### config.mk
export PLATFORM = asap7
export DESIGN_NAME = pc_ctrl
export DESIGN_NICKNAME = d
export VERILOG_FILES = /design/src/rtl/pc_ctrl.sv
export SDC_FILE = /design/constraint.sdc
export NUM_CORES = 1
export LEC_CHECK = 0
export BUFFER_PORTS_ARGS = -buffer_cell BUFx2_ASAP7_75t_R
export CORE_MARGIN = 1
export CORE_UTILIZATION = 55
export CORNER = WC
export DETAILED_ROUTE_END_ITERATION = 10
export GPL_TIMING_DRIVEN = 0
export HOLD_SLACK_MARGIN = 15.0
export PLACE_DENSITY = 0.86
export SLEW_MARGIN = 10
export SYNTH_ARGS = -nofsm -noshare
export SYNTH_HDL_FRONTEND = slang
export SYNTH_SLANG_ARGS = --single-unit
### constraint.sdc
# times in ps, capacitances in fF
create_clock -name clk -period 500 [get_ports clk]
set_input_delay 50 -clock clk [delete_from_list [all_inputs] [get_ports clk]]
set_output_delay 50 -clock clk [all_outputs]
set_load 0.5 [all_outputs]
### src/rtl/pc_ctrl.sv
// pc_ctrl: fetch-sequencing controller arbitrating stall, redirect and halt requests for the PC
module pc_ctrl #(
    parameter int FLUSH_CYC = 2,
    parameter int CNT_W     = 16
) (
    input  logic             clk,
    input  logic             rst,
    input  logic             ImemStall,
    input  logic             HazStall,
    input  logic             BrTaken,
    input  logic             JmpImm,
    input  logic             JmpReg,
    input  logic             HaltReq,
    output logic             PcStall,
    output logic             PCSel,
    output logic             RegJmp,
    output logic             Halt,
    output logic             Flush,
    output logic             FetchEn,
    output logic [CNT_W-1:0] StallCnt
);
    typedef enum logic [1:0] {RUN, WAIT, FLUSH, HALTED} state_t;
    typedef enum logic [1:0] {P_NONE, P_IMM, P_REG} pend_t;
    localparam logic [2:0] FLOAD = 3'(FLUSH_CYC - 1);
    localparam state_t AFTER = (FLUSH_CYC > 1) ? FLUSH : RUN;
    state_t state_q, state_d;
    pend_t pend_q, pend_d, req_kind, apply;
    logic [2:0] fcnt_q, fcnt_d;
    logic [CNT_W-1:0] cnt_q;
    logic stall, sel, rj, hlt, fl;
    // next-state and Mealy output decode; a latched redirect outranks a newly arriving one
    always_comb begin
        req_kind = JmpReg ? P_REG : (BrTaken | JmpImm) ? P_IMM : P_NONE;
        apply = (pend_q != P_NONE) ? pend_q : req_kind;
        state_d = state_q;
        pend_d = pend_q;
        fcnt_d = fcnt_q;
        stall = 1'b0;
        sel = 1'b0;
        rj = 1'b0;
        hlt = 1'b0;
        fl = 1'b0;
        case (state_q)
            RUN, WAIT: begin
                if (HaltReq) begin
                    hlt = 1'b1;
                    stall = 1'b1;
                    pend_d = P_NONE;
                    state_d = HALTED;
                end else if (ImemStall) begin
                    stall = 1'b1;
                    state_d = WAIT;
                    pend_d = (pend_q == P_NONE) ? req_kind : pend_q;
                end else if (apply != P_NONE) begin
                    sel = 1'b1;
                    rj = (apply == P_REG);
                    fl = 1'b1;
                    pend_d = P_NONE;
                    fcnt_d = FLOAD;
                    state_d = AFTER;
                end else begin
                    stall = HazStall;
                    state_d = RUN;
                end
            end
            FLUSH: begin
                fl = 1'b1;
                stall = ImemStall | HazStall;
                fcnt_d = fcnt_q - 3'd1;
                if (HaltReq) begin
                    hlt = 1'b1;
                    stall = 1'b1;
                    state_d = HALTED;
                end else if (fcnt_q == 3'd1) begin
                    state_d = RUN;
                end
            end
            default: begin
                hlt = 1'b1;
                stall = 1'b1;
            end
        endcase
    end
    // outputs are forced low for as long as reset is held
    always_comb begin
        PcStall = !rst && stall;
        PCSel = !rst && sel;
        RegJmp = !rst && rj;
        Halt = !rst && hlt;
        Flush = !rst && fl;
        FetchEn = !rst && (state_q != HALTED);
        StallCnt = cnt_q;
    end
    // control state registers
    always_ff @(posedge clk or posedge rst) begin
        if (rst) begin
            state_q <= RUN;
            pend_q <= P_NONE;
            fcnt_q <= 3'd0;
        end else begin
            state_q <= state_d;
            pend_q <= pend_d;
            fcnt_q <= fcnt_d;
        end
    end
    // saturating count of stalled cycles, frozen once halted
    always_ff @(posedge clk or posedge rst) begin
        if (rst) cnt_q <= '0;
        else if (stall && state_q != HALTED && cnt_q != '1) cnt_q <= cnt_q + CNT_W'(1);
    end
endmodule
==> results.yml <==
run_status:
  status: "completed"
sta:
  max_freq_mhz: 2040
  relSlewSlack_pct: 71.8
  hold_ws_ps: 35.3
  clock_skew_ps: 7.65
  setup_viol: 0
  finalCritPeriodShare_pct: 98.1
  setup_tns_ps: 0
  post-route-min-period_ps: 491
  hold_viol: 0
  worst_slew_pin_slew_ps: 90.3
  slew_viol_final: 0
power:
  cellLeakagePower_uw: 0.254
  internal-power_uw: 78.2
  sequentialPowerShare_pct: 45.5
  vdd.ir_drop.worst_mv: 3.73
  switching_share_pct: 31.4
  combPwrFrac_pct: 33.3
  switchingPower_uw: 35.9
  power.density_nw_per_um2: 4560
  pwr-share-clk_pct: 21.1
place:
  dp.cells: 224
  port_buffers: 29
  gp_congestion: 0.486
  dp_hpwl_um: 284
detailed_routing:
  drtPass1Iterations: 2
  vias: 1441
  antenna_left: 0
  drc: 0
  via_per_inst: 6.08
  drt-total-wl_um: 355
  post_drt_wl_per_cell_um: 1.50
  drt_iter0_drc: 52
critical_path:
  path_cells: "OR5x1, OR5x2, BUFx2, OR5x2, XNOR2x1"
  critical_path_buf_inv_count: 1
  cp_common_cell: "OR5x2"
  setup.worst_path.end_class: "flip-flop"
  worst_setup_path_start_kind: "flip-flop"
  cp.required_ps: 546
  cpPeakStageDelay_ps: 107
  slowest_stage: "OR5x2"
  cp_top_family: "simple AND/OR/NAND/NOR gates"
  worstSetupPathType: "reg -> reg"
  cp_max_fo: 4
  worstPathArrival_ps: 537
floorplanning:
  dieArea_um2: 63.1
  core_um2: 33.4
  die_w_um: 7.95
  row_count: 21
  io_pins: 30
  initial_core_util_pct: 58.3
  die_h_um: 7.95
worst_hold_path:
  min_path_type: "in -> reg"
logic_synthesis:
  ys.flop_type: "DFFASRHQNx1"
  seq_area_frac_synth_pct: 44.8
  netlist_area_um2: 19.5
  yosysUniqueCellTypes: 30
  ys_warn_count: 1
  syn_area_per_cell_um2: 0.150
  yosys_register_bits: 23
  async_flop_share_pct: 100
  syn_inst: 130
job:
  drv_cap: 0
cells_and_area:
  drive_above_1_share_pct: 37.9
  num_antenna_cells: 0
  n_fill_cell: 185
  utilization_pct: 75.1
  final_cell_mix: "BUFx2, INVx1, DFFASRHQNx1, TIEHIx1, XNOR2x1"
  nets: 204
  layout_commonest_cell: "BUFx2"
  fin_cells: 237
  synthToLayoutAreaGrowth_pct: 28.9
grt:
  grt_usage_pct: 7.58
  overflow: 0
  grt_pass1_vias: 1354
  grt_start_max_net_pins: 19
  grt_pass1_wl_um: 594
clock_tree:
  clock_sinks: 23
  cts_root_buffer: "BUFx2"
  htreeDepth: 1
  clockBufferDepth: 2
  worstSkewPairLatency_ps: 73
  clkTransAtPathRegs_ps: 58
  ctsResizeCount: 0
  cts-buffers-inserted: 3
  cts_tree: "built"
worst min-delay path, delay by kind of cell:
kind,cells,cell delay [ps]
and+or+nand+nor,1,34
buffers and inverters,1,29
AOI/OAI and AO/OA,1,27
metrics by stage:
step / worst slack, ps / total power [uW] / instance area, um2
2_1_floorplan: 20.0 / 77.0 / 20.4
3_3_place_gp: -3.73 / 86.7 / 23.8
3_5_place_dp: -11.2 / 88.4 / 24.0
4_1_cts: 2.92 / 113 / 24.8
5_1_grt: -1.92 / 118 / 25.1
6_report: 9.34 / 114 / 25.1
cells by family after synthesis:
logic type                after synthesis  share of synthesized area (%)
and+or+nand+nor                        46                           24.8
DFF                                    23                           44.8
xor gates and xnor gates               14                           12.4
AOI/OAI and AO/OA                      18                           10.3
buffers and inverters                  28                           7.50
other                                   1                          0.225
path summary, 6_finish.rpt:
| kind | start | to | slack, ps | cells past startpoint |
|---|---|---|---|---|
| setup / recovery | StallCnt[4]$_DFFE_PP0P_ | StallCnt[13]$_DFFE_PP0P_ | 9 | 5 |
| setup reg to reg | StallCnt[4]$_DFFE_PP0P_ | StallCnt[13]$_DFFE_PP0P_ | 9 | 5 |
| max in group asynchronous | rst | state_q[1]$_DFFE_PP0P_ | 362 | 5 |
| hold / removal | JmpReg | pend_q[1]$_DFFE_PP0P_ | 35 | 3 |
| hold reg to reg | StallCnt[15]$_DFFE_PP0P_ | StallCnt[15]$_DFFE_PP0P_ | 97 | 1 |
| min in group asynchronous | rst | StallCnt[3]$_DFFE_PP0P_ | 43 | 4 |
layer usage:
layer	wire, um	global-route usage, %	part of all wire (%)	vias up
M1	-	-	-	534
M2	119	16.3	34	798
M3	176	15.4	50	89
M4	36	1.78	10	20
M5	22	3.75	6.2	0
M6	0	0	0	0
M7	0	0	0	-
cells in the mapped netlist (all sizes together) (2+ instances only):
| master | n | area share (%) |
|---|---|---|
| AO221 | 2 | 1.6 |
| AND2 | 3 | 1.6 |
| XNOR2 | 14 | 12 |
| OR4 | 9 | 5.2 |
| NAND2 | 6 | 2.7 |
| BUF | 3 | 1.9 |
| OR2 | 2 | 0.90 |
| OR3 | 9 | 4.1 |
| OA21 | 4 | 2.1 |
| OR5 | 6 | 3.9 |
| NOR2 | 4 | 1.8 |
| AND4 | 2 | 1.0 |
| INV | 25 | 5.6 |
| AO21 | 6 | 2.7 |
| AOI21 | 3 | 1.8 |
| AND3 | 3 | 1.3 |
| DFFASRHQN | 23 | 45 |
power groups by stage:
stage          sequential (uW)  clock [uW]  combinational (uW)
3_3_place_gp              54.7           0                32.0
5_1_grt                   52.5        25.5                40.3
3_5_place_dp              55.1           0                33.4
2_1_floorplan             53.9           0                23.1
6_report                  52.0        24.2                38.1
4_1_cts                   52.4        24.3                36.3
registers in the layout, indices dropped and copies added, names as in the netlist:
register  count
StallCnt     16
fcnt_q        3
pend_q        2
state_q       2
area by class of cell:
cell class | count | area [um2] | area share, %
clock buffer | 4 | 0.423 | 1.69
buffer | 3 | 0.365 | 1.45
tie | 23 | 1.01 | 4.01
sequential | 23 | 8.72 | 34.8
timing repair buffer | 39 | 3.00 | 12.0
tap | 42 | 1.22 | 4.88
inverter | 25 | 1.11 | 4.42
multi-input combinational | 78 | 9.23 | 36.8
timing repair:
item / 4_1_cts / 5_1_grt
setup endpoints to repair: 10 / 11
gates cloned: 0 / 0
hold endpoints to repair: 9 / 0
pin swaps: 0 / 2
hold buffers: 3 / 0
setup buffers: 2 / 4
No activity file was read; power rests on OpenSTA's default activity.
